<file path="src/rtl/intersection_pkg.sv">
// Shared state encoding and lamp constants for the intersection controller.
package intersection_pkg;

    typedef enum logic [2:0] {
        ALL_RED_A = 3'd0,
        NS_GREEN  = 3'd1,
        NS_YELLOW = 3'd2,
        ALL_RED_B = 3'd3,
        EW_GREEN  = 3'd4,
        EW_YELLOW = 3'd5,
        WALK      = 3'd6
    } state_t;

    localparam logic [2:0] RED = 3'b100;
    localparam logic [2:0] YEL = 3'b010;
    localparam logic [2:0] GRN = 3'b001;

    function automatic logic [2:0] ns_lamp(input state_t s);
        case (s)
            NS_GREEN:  return GRN;
            NS_YELLOW: return YEL;
            default:   return RED;
        endcase
    endfunction

    function automatic logic [2:0] ew_lamp(input state_t s);
        case (s)
            EW_GREEN:  return GRN;
            EW_YELLOW: return YEL;
            default:   return RED;
        endcase
    endfunction

endpackage

</file>
<file path="src/rtl/intersection_ctrl_phase_timer.sv">
// Phase countdown: reloads on load, counts sec_tick pulses, flags the last tick.
module phase_timer #(
    parameter logic [7:0] RESET_VAL = 8'd1
) (
    input  logic       clk,
    input  logic       rst_n,
    input  logic       load,
    input  logic [7:0] load_val,
    input  logic       tick,
    output logic       expire
);

    logic [7:0] remaining;

    // The tick that consumes the final count is the one that ends the phase.
    assign expire = tick && (remaining == 8'd1);

    always_ff @(posedge clk or negedge rst_n) begin
        if (!rst_n) begin
            remaining <= RESET_VAL;
        end else if (load) begin
            remaining <= load_val;
        end else if (tick && (remaining != 8'd0)) begin
            remaining <= remaining - 8'd1;
        end
    end

endmodule

</file>
<file path="src/rtl/intersection_ctrl.sv">
// Two-way traffic light sequencer with optional pedestrian walk phase
// (enabled by defining INTERSECTION_PED_WALK_EN).
module intersection_ctrl
    import intersection_pkg::*;
#(
    parameter int G_SECS = 10,
    parameter int Y_SECS = 5,
    parameter int R_SECS = 1,
    parameter int W_SECS = 10
) (
    input  logic       CLOCK_50,
    input  logic       resetn,
    input  logic       sec_tick,
    input  logic       ped_req,
    output logic [2:0] ns_light,
    output logic [2:0] ew_light,
    output logic       walk,
    output logic [2:0] phase,
    output logic       phase_start
);

    localparam logic [7:0] G_VAL = 8'(G_SECS);
    localparam logic [7:0] Y_VAL = 8'(Y_SECS);
    localparam logic [7:0] R_VAL = 8'(R_SECS);
    localparam logic [7:0] W_VAL = 8'(W_SECS);

    state_t     state;
    state_t     next_state;
    logic [7:0] next_dur;
    logic       expire;
    logic       armed;

`ifdef INTERSECTION_PED_WALK_EN
    logic ped_latch;
    logic enter_walk;
    assign enter_walk = expire && (next_state == WALK);
`endif

    always_comb begin
        next_state = state;
        case (state)
            ALL_RED_A: begin
                next_state = NS_GREEN;
`ifdef INTERSECTION_PED_WALK_EN
                if (ped_latch) next_state = WALK;
`endif
            end
            NS_GREEN:  next_state = NS_YELLOW;
            NS_YELLOW: next_state = ALL_RED_B;
            ALL_RED_B: next_state = EW_GREEN;
            EW_GREEN:  next_state = EW_YELLOW;
            EW_YELLOW: next_state = ALL_RED_A;
            WALK:      next_state = NS_GREEN;
            default:   next_state = ALL_RED_A;
        endcase
    end

    always_comb begin
        next_dur = R_VAL;
        case (next_state)
            NS_GREEN, EW_GREEN:   next_dur = G_VAL;
            NS_YELLOW, EW_YELLOW: next_dur = Y_VAL;
            WALK:                 next_dur = W_VAL;
            default:              next_dur = R_VAL;
        endcase
    end

    // Reloading on the expiring tick keeps every phase exactly its duration.
    phase_timer #(
        .RESET_VAL (R_VAL)
    ) u_timer (
        .clk      (CLOCK_50),
        .rst_n    (resetn),
        .load     (expire),
        .load_val (next_dur),
        .tick     (sec_tick),
        .expire   (expire)
    );

    // armed lets the first cycle after reset release announce ALL_RED_A.
    always_ff @(posedge CLOCK_50 or negedge resetn) begin
        if (!resetn) begin
            state       <= ALL_RED_A;
            ns_light    <= RED;
            ew_light    <= RED;
            phase_start <= 1'b0;
            armed       <= 1'b0;
`ifdef INTERSECTION_PED_WALK_EN
            walk        <= 1'b0;
            ped_latch   <= 1'b0;
`endif
        end else begin
            armed       <= 1'b1;
            phase_start <= expire | ~armed;
            if (expire) begin
                state    <= next_state;
                ns_light <= ns_lamp(next_state);
                ew_light <= ew_lamp(next_state);
            end
`ifdef INTERSECTION_PED_WALK_EN
            if (expire) walk <= (next_state == WALK);
            if (enter_walk) begin
                ped_latch <= 1'b0;
            end else if (ped_req) begin
                ped_latch <= 1'b1;
            end
`endif
        end
    end

`ifndef INTERSECTION_PED_WALK_EN
    logic ped_unused;
    assign ped_unused = ped_req;
    assign walk       = 1'b0;
`endif

    assign phase = state;

endmodule
</file>
<file path="config.mk">
export PLATFORM = asap7
export DESIGN_NAME = intersection_ctrl
export DESIGN_NICKNAME = d
export VERILOG_FILES = /design/src/rtl/intersection_pkg.sv /design/src/rtl/intersection_ctrl_phase_timer.sv /design/src/rtl/intersection_ctrl.sv
export SDC_FILE = /design/constraint.sdc
export NUM_CORES = 1
export LEC_CHECK = 0
export ABC_AREA = 1
export CAP_MARGIN = 20
export CORE_MARGIN = 2
export CORE_UTILIZATION = 31
export CORNER = TC
export DETAILED_ROUTE_END_ITERATION = 10
export DONT_BUFFER_PORTS = 1
export PLACE_DENSITY = 0.57
export REMOVE_ABC_BUFFERS = 1
export SLEW_MARGIN = 25
export SYNTH_ARGS = -nofsm -noshare
export SYNTH_HDL_FRONTEND = slang
export SYNTH_SLANG_ARGS = --single-unit
</file>
<file path="constraint.sdc">
# times in ps, capacitances in fF
create_clock -name CLOCK_50 -period 280 [get_ports CLOCK_50]
set_input_delay 28 -clock CLOCK_50 [delete_from_list [all_inputs] [get_ports CLOCK_50]]
set_output_delay 28 -clock CLOCK_50 [all_outputs]
set_load 3 [all_outputs]
</file>
<file path="asap7_excerpts/config.mk">
# From asap7/config.mk (excerpt)
# A value set with ?= is a default, which the design's own settings replace.
export DONT_USE_CELLS          = *x1p*_ASAP7* *xp*_ASAP7*
export DONT_USE_CELLS          += SDF* ICG*
export IO_PLACER_H             ?= M4
export IO_PLACER_V             ?= M5
export PLACE_DENSITY ?= 0.60
export MIN_ROUTING_LAYER       ?= M2
export MIN_CLK_ROUTING_LAYER   ?= M4
export MAX_ROUTING_LAYER       ?= M7
</file>
<file path="asap7_excerpts/tech.lef">
# From asap7/lef/asap7_tech_1x_201209.lef (excerpt)
LAYER M2
  TYPE ROUTING ;
  DIRECTION HORIZONTAL ;
  WIDTH 0.018 ;
  PITCH 0.045 0.036 ;
END M2
LAYER M3
  TYPE ROUTING ;
  DIRECTION VERTICAL ;
  PITCH 0.036 ;
  WIDTH 0.018 ;
END M3
LAYER M4
  TYPE ROUTING ;
  DIRECTION HORIZONTAL ;
  PITCH 0.048 ;
  WIDTH 0.024 ;
END M4
LAYER M5
  TYPE ROUTING ;
  DIRECTION VERTICAL ;
  PITCH 0.048 ;
  WIDTH 0.024 ;
END M5
LAYER M6
  TYPE ROUTING ;
  DIRECTION HORIZONTAL ;
  PITCH 0.064 ;
  WIDTH 0.032 ;
END M6
LAYER M7
  TYPE ROUTING ;
  DIRECTION VERTICAL ;
  PITCH 0.064 ;
  WIDTH 0.032 ;
  TYPE ROUTING ;
  DIRECTION VERTICAL ;
END M7
# From asap7/lef/asap7sc7p5t_28_R_1x_220121a.lef (excerpt)
SITE asap7sc7p5t
  CLASS CORE ;
  SIZE 0.054 BY 0.270 ;
END asap7sc7p5t
</file>
<file path="asap7_excerpts/setRC.tcl">
# From asap7/setRC.tcl (excerpt)
# kohm/um and fF/um, for estimates until the routed wires are extracted.
set_layer_rc -layer M2 -resistance 4.62311E-02 -capacitance 1.84542E-01
set_layer_rc -layer M3 -resistance 3.63251E-02 -capacitance 1.53955E-01
set_layer_rc -layer M4 -resistance 2.03083E-02 -capacitance 1.89434E-01
set_layer_rc -layer M5 -resistance 1.93005E-02 -capacitance 1.71593E-01
set_layer_rc -layer M6 -resistance 1.18619E-02 -capacitance 1.76146E-01
set_layer_rc -layer M7 -resistance 1.25311E-02 -capacitance 1.47030E-01
set_wire_rc -signal -resistance 3.23151E-02 -capacitance 1.73323E-01
set_wire_rc -clock -resistance 5.13971E-02 -capacitance 1.44549E-01
</file>
<file path="asap7_excerpts/cells.lib">
/* An excerpt, not the whole library; the values are those that the flow read. It holds, for a
   selection of cell families, the type with the most total area after synthesis of run 1. Some
   cells of the worst setup path after synthesis of run 1 are included. Some of that path's arcs
   have their delay table, in full. Where several tables fit an arc's edges, the slowest sets its
   delay; tables that set no delay on this path are left out. Units and nominal conditions, the same
   in each file, are given once. Everything else is left out. */
/* asap7/lib/NLDM/asap7sc7p5t_OA_RVT_TT_nldm_211120.lib.gz */
library (asap7sc7p5t_OA_RVT_TT_nldm_211120) {
  delay_model : table_lookup;
  capacitive_load_unit (1,ff);
  leakage_power_unit : "1pW";
  time_unit : "1ps";
  voltage_unit : "1V";
  input_threshold_pct_fall : 50;
  input_threshold_pct_rise : 50;
  nom_temperature : 25;
  nom_voltage : 0.7;
  output_threshold_pct_fall : 50;
  output_threshold_pct_rise : 50;
  slew_lower_threshold_pct_fall : 10;
  slew_lower_threshold_pct_rise : 10;
  slew_upper_threshold_pct_fall : 90;
  slew_upper_threshold_pct_rise : 90;
  operating_conditions (PVT_0P7V_25C) {
    process : 1;
    temperature : 25;
    voltage : 0.7;
  }
  lu_table_template (delay_template_7x7_x1) {
    variable_1 : input_net_transition;
    variable_2 : total_output_net_capacitance;
  }
  cell (OA21x2_ASAP7_75t_R) {
    area : 0.10206;
    pin (Y) {
      direction : output;
      function : "(A1 * B) + (A2 * B)";
      timing () {
        related_pin : "B";
        timing_sense : positive_unate;
        timing_type : combinational;
        when : "(A1 * !A2)";
        cell_rise (delay_template_7x7_x1) {
          index_1 ("5, 10, 20, 40, 80, 160, 320");
          index_2 ("1.44, 2.88, 5.76, 11.52, 23.04, 46.08, 92.16");
          values ( \
            "21.7928, 25.4705, 31.8497, 43.6419, 66.6094, 112.272, 203.448", \
            "22.9436, 26.6196, 33.0126, 44.8115, 67.7867, 113.45, 204.626", \
            "25.2324, 28.9025, 35.2839, 47.0827, 70.0692, 115.737, 206.917", \
            "29.2952, 33.0099, 39.4472, 51.2875, 74.2873, 119.955, 211.137", \
            "35.3927, 39.2085, 45.718, 57.6294, 80.7269, 126.425, 217.599", \
            "43.9124, 47.909, 54.5765, 66.5786, 89.7647, 135.739, 226.766", \
            "55.1543, 59.5648, 66.5564, 78.8002, 101.9, 147.681, 239.123" \
          );
        }
      }
    }
    pin (A1) {
      direction : input;
      capacitance : 0.554684;
      rise_capacitance : 0.547145;
      fall_capacitance : 0.554684;
    }
    pin (A2) {
      direction : input;
      capacitance : 0.584891;
      rise_capacitance : 0.583924;
      fall_capacitance : 0.584891;
    }
    pin (B) {
      direction : input;
      capacitance : 0.572654;
      rise_capacitance : 0.572654;
      fall_capacitance : 0.565111;
    }
  }
  cell (OAI21x1_ASAP7_75t_R) {
    area : 0.11664;
    leakage_power () {
      value : 140.085;
    }
    pin (Y) {
      direction : output;
      function : "(!A1 * !A2) + (!B)";
    }
    pin (A1) {
      direction : input;
      capacitance : 1.1124;
      rise_capacitance : 1.1124;
      fall_capacitance : 1.09705;
    }
    pin (A2) {
      direction : input;
      capacitance : 0.952497;
      rise_capacitance : 0.952497;
      fall_capacitance : 0.952422;
    }
    pin (B) {
      direction : input;
      capacitance : 1.25069;
      rise_capacitance : 1.24855;
      fall_capacitance : 1.25069;
    }
  }
}
/* asap7/lib/NLDM/asap7sc7p5t_SEQ_RVT_TT_nldm_220123.lib */
library (asap7sc7p5t_SEQ_RVT_TT_nldm_220123) {
  lu_table_template (delay_template_7x7) {
    variable_1 : input_net_transition;
    variable_2 : total_output_net_capacitance;
  }
  cell (DFFASRHQNx1_ASAP7_75t_R) {
    area : 0.37908;
    leakage_power () {
      value : 288.555;
    }
    pin (QN) {
      direction : output;
      function : "IQN";
      timing () {
        related_pin : "CLK";
        timing_sense : non_unate;
        timing_type : rising_edge;
        cell_fall (delay_template_7x7) {
          index_1 ("5, 10, 20, 40, 80, 160, 320");
          index_2 ("0.72, 1.44, 2.88, 5.76, 11.52, 23.04, 46.08");
          values ( \
            "52.3163, 58.133, 67.2161, 80.6453, 102.26, 141.037, 216.121", \
            "54.0278, 59.8579, 68.9454, 82.3745, 103.994, 142.767, 217.848", \
            "57.3852, 63.2169, 72.3062, 85.7377, 107.359, 146.133, 221.215", \
            "63.0432, 68.8819, 77.9739, 91.4094, 113.046, 151.79, 226.828", \
            "71.2421, 77.1001, 86.1947, 99.6339, 121.274, 160.028, 235.072", \
            "82.509, 88.3227, 97.4044, 110.844, 132.466, 171.227, 246.26", \
            "97.6352, 103.419, 112.47, 125.896, 147.549, 186.348, 261.403" \
          );
        }
      }
    }
    pin (CLK) {
      direction : input;
      capacitance : 0.462899;
      rise_capacitance : 0.462899;
      fall_capacitance : 0.461096;
    }
    pin (D) {
      direction : input;
      capacitance : 0.561679;
      rise_capacitance : 0.561679;
      fall_capacitance : 0.558755;
    }
    pin (RESETN) {
      direction : input;
      capacitance : 0.73979;
      rise_capacitance : 0.73979;
      fall_capacitance : 0.737324;
    }
    pin (SETN) {
      direction : input;
      capacitance : 1.07945;
      rise_capacitance : 1.07724;
      fall_capacitance : 1.07945;
    }
    ff (IQN,IQNN) {
      clear : "!SETN";
      clocked_on : "CLK";
      next_state : "!D";
      preset : "!RESETN";
    }
  }
}
/* asap7/lib/NLDM/asap7sc7p5t_SIMPLE_RVT_TT_nldm_211120.lib.gz */
library (asap7sc7p5t_SIMPLE_RVT_TT_nldm_211120) {
  lu_table_template (delay_template_7x7_x1) {
    variable_1 : input_net_transition;
    variable_2 : total_output_net_capacitance;
  }
  cell (NAND2x1_ASAP7_75t_R) {
    area : 0.08748;
    leakage_power () {
      value : 91.2355;
    }
    pin (Y) {
      direction : output;
      function : "(!A) + (!B)";
    }
    pin (A) {
      direction : input;
      capacitance : 0.990183;
      rise_capacitance : 0.990183;
      fall_capacitance : 0.953971;
    }
    pin (B) {
      direction : input;
      capacitance : 0.990331;
      rise_capacitance : 0.988843;
      fall_capacitance : 0.990331;
    }
  }
  cell (NOR2x1_ASAP7_75t_R) {
    area : 0.08748;
    leakage_power () {
      value : 82.0628;
    }
    pin (Y) {
      direction : output;
      function : "(!A * !B)";
      timing () {
        related_pin : "B";
        timing_sense : negative_unate;
        timing_type : combinational;
        cell_fall (delay_template_7x7_x1) {
          index_1 ("5, 10, 20, 40, 80, 160, 320");
          index_2 ("0.72, 1.44, 2.88, 5.76, 11.52, 23.04, 46.08");
          values ( \
            "7.43746, 9.9339, 14.7059, 24.0768, 42.7838, 80.1094, 154.764", \
            "9.06089, 11.5417, 16.4448, 25.7787, 44.5342, 81.8424, 156.466", \
            "11.6821, 14.8341, 19.867, 29.299, 48.0189, 85.2409, 159.968", \
            "15.2783, 19.5744, 26.2043, 36.3938, 55.0684, 92.5107, 166.811", \
            "20.1884, 25.9605, 35.1044, 48.7026, 69.7167, 107.044, 181.205", \
            "26.9752, 34.8514, 47.2917, 66.0905, 94.0984, 135.964, 210.14", \
            "36.3657, 47.0843, 63.6853, 89.4632, 127.108, 184.665, 268.804" \
          );
        }
      }
    }
    pin (A) {
      direction : input;
      capacitance : 1.00136;
      rise_capacitance : 0.963743;
      fall_capacitance : 1.00136;
    }
    pin (B) {
      direction : input;
      capacitance : 1.01718;
      rise_capacitance : 1.01718;
      fall_capacitance : 1.01471;
    }
  }
}
</file>
Word-level counts from Yosys, hierarchy flattened:

Index checks and enable logic that the tools add are counted.
W data, S select, Z words.

* register bits: 19
* output and inout port bits: 11
* word-level logic and storage cells: 34
* input port bits: 4

* mux-type cells: 6
* bitwise logic cells: 2
* add/sub/neg operators: 1
* equality and inequality tests: 11
* reductions and logical operators: 8

Operator list (number)
* $mux W8: 2
* $eq A3 B3 Y1 const B: 5
* $pmux W3 S5: 1
* $pmux W3 S2: 2
* $eq A3 B2 Y1 const B: 3
* $eq A8 B1 Y1 const B: 1
* $pmux W4 S2: 1
* $reduce_bool A8 Y1: 1
* $sub A8 B1 Y8 const B: 1
* $eq A3 B1 Y1 const B: 2
* $reduce_or A2 Y1: 2
* $logic_not A3 Y1: 1
* $reduce_or A3 Y1: 1
* $logic_and A1 B1 Y1: 2
* $reduce_bool A2 Y1: 1
* $not A1 Y1: 1
* $or A1 B1 Y1: 1

Longest topological paths before layout:

Gate-level depths: netlist of run 1.

* word-level depth: 7
* gate-level depth with buffers: 7
* depth with buffers taken out: 6

Hierarchy:

From an unflattened synthesis of run 1, not the netlist that was laid out.

* cell total of the unflattened synthesis: 143
* area total of the unflattened synthesis: 19.479 um^2

Modules (own cells, without submodules)
* phase_timer: seq. area each 3.033 um^2, area each 9.973 um^2, cells an instance 77, times used 1
* intersection_ctrl: seq. area each 4.170 um^2, area each 9.506 um^2, cells an instance 66, times used 1

Least setup slack after synthesis of run 1:

Ideal clock, no wire load.

* path type: register -> register
* start point: reg u_timer.remaining[1]
* end point: reg ns_light[0]
* period minus slack after synthesis: 233.7 ps
* arrival time: 214.8 ps
* setup slack: 46.3 ps
* data required time: 261.1 ps
* setup time: 18.9 ps
* buffers on the path: 0
* cell stages (with the launch flop): 7
* path through: DFFASRHQNx1 > NAND2x1 > NOR2x1 > NAND2x2 > NOR2x2 > NAND2x1 > OA21x2

* word-level cells in the longest chain between the ends: 2

RTL lines
* start, declared: line intersection_ctrl_phase_timer.sv:13 `logic [7:0] remaining;`
* start signal, assigned: line intersection_ctrl_phase_timer.sv:22 `remaining <= load_val;`
* start signal, assigned: line intersection_ctrl_phase_timer.sv:24 `remaining <= remaining - 8'd1;`
* $eq A8 B1 Y1: line intersection_ctrl_phase_timer.sv:16 `assign expire = tick && (remaining == 8'd1);`
* $logic_and A1 B1 Y1: line intersection_ctrl_phase_timer.sv:16
* end signal, assigned: line intersection_ctrl.sv:97 `ns_light <= ns_lamp(next_state);`
* end, declared: line intersection_ctrl.sv:15 `output logic [2:0] ns_light,`

Every way passes these cells.
A chain may end at the register's enable or synchronous reset.

Worst setup path after layout of run 1:

* start point: reg u_timer.remaining[1]
* end point: reg u_timer.remaining[6]

* word-level cells in the longest chain between the ends: 3
* elaborated cells on any way between the ends: 8
* classes of those cells: 1 x add/sub; 1 x eq/ne; 2 x mux; 4 x reduce/logical

RTL lines
* $sub A8 B1 Y8 (tied with other cells): line intersection_ctrl_phase_timer.sv:24
* $mux W8 (tied with other cells): line intersection_ctrl_phase_timer.sv:23 `end else if (tick && (remaining != 8'd0)) begin`
* $mux W8 / $reduce_bool A2 Y1 (equally long branches)

Parallel ways exist; a longest one is shown, timed or not. The select of a mux whose other input is x is not followed.

Cells and area after synthesis of run 1, for the excerpt's cell types:

Cells by type
* DFFASRHQNx1: number 19, area 7.203 um^2
* NAND2x1: number 16, area 1.400 um^2
* OAI21x1: number 10, area 1.166 um^2
* NOR2x1: number 12, area 1.050 um^2
* OA21x2: number 3, area 0.306 um^2
* types not in the excerpt (19): number 60, area 5.526 um^2
* all cells: number 120, area 16.650 um^2

Worst setup path after synthesis of run 1, arc by arc:

Ideal clock, no wire load.

* path type: register -> register
* clock arrival at the launching flip-flop: 0.0 ps

Arc by arc
* DFFASRHQNx1: timing arc CLK->QN, edge in and out rise->fall, slew at the input 0.0 ps, load capacitance 4.60 fF, arc delay 73.5 ps
* NAND2x1: timing arc A->Y, edge in and out fall->rise, slew at the input 49.1 ps, load capacitance 1.02 fF, arc delay 24.9 ps
* NOR2x1: timing arc B->Y, edge in and out rise->fall, slew at the input 25.3 ps, load capacitance 4.52 fF, arc delay 27.0 ps
* NAND2x2: timing arc B->Y, edge in and out fall->rise, slew at the input 36.2 ps, load capacitance 2.05 fF, arc delay 19.0 ps
* NOR2x2: timing arc B->Y, edge in and out rise->fall, slew at the input 21.8 ps, load capacitance 8.17 fF, arc delay 24.6 ps
* NAND2x1: timing arc B->Y, edge in and out fall->rise, slew at the input 36.6 ps, load capacitance 1.53 fF, arc delay 22.0 ps
* OA21x2: timing arc B->Y, edge in and out rise->rise, slew at the input 24.1 ps, load capacitance 0.56 fF, arc delay 23.8 ps

* arrival time: 214.8 ps
* data required time: 261.1 ps
* setup slack: 46.3 ps

==> results of run 1 <==
cells in the mapped netlist (4+ instances only):
master | instances | area, µm²
NAND2x1 | 16 | 1.40
NOR2x1 | 12 | 1.05
OAI21x1 | 10 | 1.17
AO21x1 | 7 | 0.612
DFFASRHQNx1 | 19 | 7.20
AOI21x1 | 7 | 0.816
AND2x2 | 4 | 0.350
INVx1 | 18 | 0.787
power by group:
group | switching [mW] | total, mW | leakage [nW] | internal, mW
Combinational | 0.117 | 0.186 | 8.02 | 0.0693
Sequential | 0.0306 | 0.135 | 3.15 | 0.104
Clock | 0.0251 | 0.0511 | 0.512 | 0.0260
what timing repair did:
| action | 4_1_cts | 5_1_grt |
|---|---|---|
| setup endpoints to repair | 0 | 0 |
| hold buffers | 3 | 0 |
| hold endpoints to repair | 22 | 0 |
cell families after synthesis:
group	share of synthesized area [%]
compound gates	17.4
xor+xnor	3.85
buf+inv	7.09
flops	43.3
other cells	0.525
simple gates	27.8
sequential cells by signal, indices dropped and copies added, names as in the netlist:
register and count:
armed 1, ns_light 3, u_timer.remaining 8, phase 3, phase_start 1, ew_light 3
per-layer routing:
metal,up-vias,wire length [µm],track usage [%]
M1,395,-,-
M2,553,101,5.58
M3,50,141,6.25
M4,9,29,1.79
M5,0,7,0.492
M6,0,0,0
M7,-,0,0
critical path, stage by stage (launching register included):
cell and delay, ps:
DFFASRHQNx1 85, NAND2x2 35, NOR2x2 20, AOI21x1 43, NAND2x2 17, XOR2x2 35
area by class of cell:
| cell class | count | area, µm² |
|---|---|---|
| tie cells | 21 | 0.919 |
| repair buffers | 4 | 0.306 |
| multi-input cells | 76 | 8.18 |
| inverters | 21 | 0.962 |
| well taps | 52 | 1.52 |
| fillers | 271 | 31.3 |
| clock buffers | 4 | 0.423 |
| flip-flops and latches | 19 | 7.20 |
worst paths after layout:
kind | end | slack [ps]
min reg2reg | ew_light[2] | 56
min in group CLOCK_50 | u_timer.remaining[1] | 2
max | u_timer.remaining[6] | 25
max reg2reg | u_timer.remaining[6] | 25
max in group asynchronous | ew_light[2] | 224
min | phase[2] | 1
==> metrics, run 1 <==
f_max=3910 MHz; Yosys reg bits=19; crit path DAT=286 ps; R2R Path Start=u_timer.remaining[1]; Area Growth Syn to Fin=17.2%; Slew @ Worst Pin=92.6 ps; clk slew on worst S/H paths=35 ps; Final WS setup=around 25 ps; most frequent cells in the layout=TIEHIx1, DFFASRHQNx1, INVx1; synthesized area=~17 µm²; R2R depth=5; count of cell types in the netlist=24; Placed Area=18.9 µm²; 1st-pass router iterations=3; largest net degree at the start of global routing=20; Post-route DRC=0; row cnt=26; Worst slew margin=71.1%; total power draw=0.372 mW; Placed Cells=between 150 and 200; Hold WS=1.10 ps; Main synth FF type=DFFASRHQNx1; Leak=11.7 nW; WL/cell=1.42 µm; DP HPWL=223 µm; # nets final=150; Slew Limit Fails=0; CTS resizes=0; startpoint types=flop; Crit. End Element=flop; worst vdd ir=2.98 mV; Routed Wire Length=279 µm; RSZ-0062 raised after global routing=false; gr usage total=2.92%; crit path time final=255 ps; first-pass GRT wire length=approximately 470 µm; vias in the first global route=1041; Fin Setup TNS=0 ps; fraction of layout cells with a size suffix above 1=20.7%; chip width=11.3 µm; Worst Path Required=between 300 and 400 ps; clk root buf=BUFx2; max-cap violations=0; Worst-Skew Late Latency=47 ps; Core Footprint=50.8 µm²; total grt overflow=0; final hold violation count=0; Post-CTS Setup Repair Bufs=0; post-synthesis sequential area ratio=43.3%; pwr dens=~19000 nW/µm²; Synthesis Warnings=1; Placer Congestion=approximately 0.53; most common cell after layout, fill and taps aside=TIEHIx1; status=complete, no violations; final worst path period share=91.2%; syn avg cell area=0.139 µm²; die area=128 µm²; TritonCTS clock tree=done; Async SR Flop Fraction=100%; Avg Vias per Cell=roughly 5.1; Num Clock Sinks=19; Vias=1007; Initial Util=32.8%; crit path launch=u_timer.remaining[1]; Post-Place Setup Slack=around 31 ps; utilization after layout=38.4%; final instance area=19.5 µm²; Die Y=11.3 µm; H-tree depth=1; initial drt markers=36; clock skew=5.30 ps; CP max FO=6; Port Buf Inserts=0; setup violators final=0; fin cells=197; I/O pin count=15; Final ANT Viol Nets=0; Hold Crit Class=in -> async; clk buf depth=2; antenna cells=0; Post-Syn Instances=120; CTS buffer count=3; Crit Path Category=reg -> reg
Power figures use the tool's default switching activity.
==> run 2: changes to the inputs <==
--- a/config.mk
+++ b/config.mk
@@ -15,5 +15,4 @@
 export PLACE_DENSITY = 0.57
 export REMOVE_ABC_BUFFERS = 1
-export SLEW_MARGIN = 25
 export SYNTH_ARGS = -nofsm -noshare
 export SYNTH_HDL_FRONTEND = slang
==> constraint.sdc (replaced) <==
# times in ps, capacitances in fF
create_clock -name CLOCK_50 -period 280 [get_ports CLOCK_50]
set_input_delay 0 -clock CLOCK_50 [delete_from_list [all_inputs] [get_ports CLOCK_50]]
set_output_delay 0 -clock CLOCK_50 [all_outputs]
set_load 5 [all_outputs]
==> run 2 against run 1 <==
Cell count is 3.0% higher. Sequential power hardly changed. Via count is 1.4% higher. Critical path type unchanged. Critical endpoint unchanged. Highest routed layer unchanged.
==> metrics, run 2 (synthesis results as in run 1) <==
Avg Vias per Cell=5.03 (-1.6%); crit path time final=256 ps (+0.876 ps); CTS buffer count=3 (unchanged); Slew @ Worst Pin=87.9 ps (-4.69 ps); Net Sw Frac=47.4% (+1.1 points); startpoint types=flop; clk root buf=BUFx2; Slowest-stage cell, CP=DFFASRHQNx1; highest metal used=M5; crit path DAT=287 ps (about the same); fraction of layout cells with a size suffix above 1=23.8% (+3.2 points); Post-CTS Setup Repair Bufs=0 (unchanged); antenna cells=0 (unchanged); Slew Limit Fails=0 (unchanged); crit-path cells=NAND2x2, NOR2x2, AOI21x1, NAND2x2, XOR2x2; Die Y=11.3 µm (unchanged); number of fill cells=260 (-4.1%); 1st-pass router iterations=2 (-1); Leak=12.2 nW (+4.2%); Logic pwr share=51.6% (+1.6 points); vias in the first global route=1008 (-3.2%); worst vdd ir=2.86 mV (-4.0%); largest net degree at the start of global routing=20 (unchanged); most frequent cells in the layout=TIEHIx1, DFFASRHQNx1, INVx1; Post-route DRC=0 (unchanged); TritonCTS clock tree=done; WL/cell=1.36 µm (-4.0%); M2 wire length=108 µm (+6.9%); Reg power frac=35.0% (-1.3 points); WL M4=27 µm (-6.9%); status=complete, no violations; most common cell after layout, fill and taps aside=TIEHIx1; CTS resizes=0 (unchanged); crit-path leading delay family=flip-flops; clk buf depth=2 (unchanged); Vias=1021 (+1.4%); Core Footprint=50.8 µm² (unchanged); Largest register FFs=8 (unchanged); Placed Cells=191 (+0.53%); Worst Path Required=311 ps (about the same); first-pass GRT wire length=470 µm (-0.63%); final worst path period share=91.6% (+0.31 points); M3 wire len=133 µm (-5.7%); H-tree depth=1 (unchanged); clk slew on worst S/H paths=35 ps (about the same); Routed Wire Length=276 µm (-1.1%); total power draw=0.387 mW (+4.1%); crit path buf inv count=0 (unchanged); RSZ-0062 raised after global routing=false; f_max=3900 MHz (-0.34%); Initial Util=32.8% (unchanged); setup violators final=0 (unchanged); Biggest register=u_timer.remaining; max-cap violations=0 (unchanged); Placer Congestion=0.529 (-0.38%); die area=128 µm² (unchanged); Worst slew margin=72.5% (+1.5 points); DP HPWL=222 µm (-0.54%); Hold Crit Class=in -> async; Area Growth Syn to Fin=19.9%; Crit Path Category=reg -> reg; Fin Setup TNS=0 ps (unchanged); fin cells=203 (+3.0%); chip width=11.3 µm (unchanged); P_int=0.204 mW (+2.0%); CP max FO=6 (unchanged); Crit path largest cell delay=85 ps (about the same); I/O pin count=15 (unchanged); pwr dens=19400 nW/µm² (+1.7%); Worst-Skew Late Latency=46 ps (about the same); Crit. End Element=flop; Clk pwr share=13.3% (-0.4 points); # nets final=156 (+4.0%); critical path's most frequent cell=NAND2x2; gr usage total=2.86% (-0.061 points); clock skew=4.09 ps (-1.21 ps); row cnt=26 (unchanged); Hold WS=6.09 ps (+5.00 ps); Num Clock Sinks=19 (unchanged); initial drt markers=30 (-17%); P_sw=0.184 mW (+6.5%); final hold violation count=0 (unchanged); total grt overflow=0 (unchanged); Final ANT Viol Nets=0 (unchanged); Port Buf Inserts=0 (unchanged)
## run 2: cell count changes in the layout (fill, tap and decap cells not counted), sizes merged
cell	previous run	this run
BUF	8	14
## run 2: power by group through the flow
stage               clock [mW]  sequential [mW]  combinational (mW)
floorplan                    0            0.136               0.176
global placement             0            0.138               0.193
detailed placement           0            0.139               0.196
CTS                     0.0529            0.136               0.202
global route            0.0554            0.138               0.211
finish                  0.0516            0.136               0.200
## run 2: path summary, 6_finish.rpt
| check | start | endpoint | slack, ps | cells past startpoint |
|---|---|---|---|---|
| setup / recovery | u_timer.remaining[0] | u_timer.remaining[6] | 24 | 5 |
| hold / removal | resetn | u_timer.remaining[2] | 6 | 4 |
| setup reg to reg | u_timer.remaining[0] | u_timer.remaining[6] | 24 | 5 |
| hold reg to reg | ew_light[2] | ew_light[2] | 55 | 1 |
| max in group asynchronous | resetn | ns_light[2] | 224 | 4 |
| min in group CLOCK_50 | sec_tick | u_timer.remaining[1] | 14 | 6 |
## run 2: worst reg2reg max path, delay by kind of cell (launching register included)
family,cells,stage delay (ps)
flops,1,85
xor+xnor,1,36
simple gates,3,75
compound gates,1,44
## run 2: metrics by stage
step | utilization, % | area [µm²] | worst slack [ps]
floorplan | - | 17.3 | 33.4
global placement | 37.3 | 19.0 | 33.2
detailed placement | 37.3 | 19.0 | 31.1
CTS | 39.3 | 20.0 | 24.2
global route | 39.3 | 20.0 | 15.9
finish | 39.3 | 20.0 | 23.6
## run 2: timing repair
| item | in CTS | in global routing |
|---|---|---|
| hold buffers | 8 | 0 |
| endpoints found under the setup margin | 0 | 0 |
| endpoints found under the hold margin | 30 | 0 |
## run 2: cell type report
type / instances / area, µm² / share of cell area (%)
clock buffers: 4 / 0.423 / 2.12
well taps: 52 / 1.52 / 7.60
repair buffers: 10 / 0.758 / 3.80
tie cells: 21 / 0.919 / 4.60
inverters: 21 / 0.962 / 4.82
flip-flops and latches: 19 / 7.20 / 36.1
multi-input cells: 76 / 8.18 / 41.0
## run 2: per-layer routing
metal  vias to the layer above  GRT usage, %
M4                           9          1.72
M1                         407             -
M2                         562          5.86
M5                           0         0.590
M3                          43          5.71
M7                           -             0
M6                           0             0
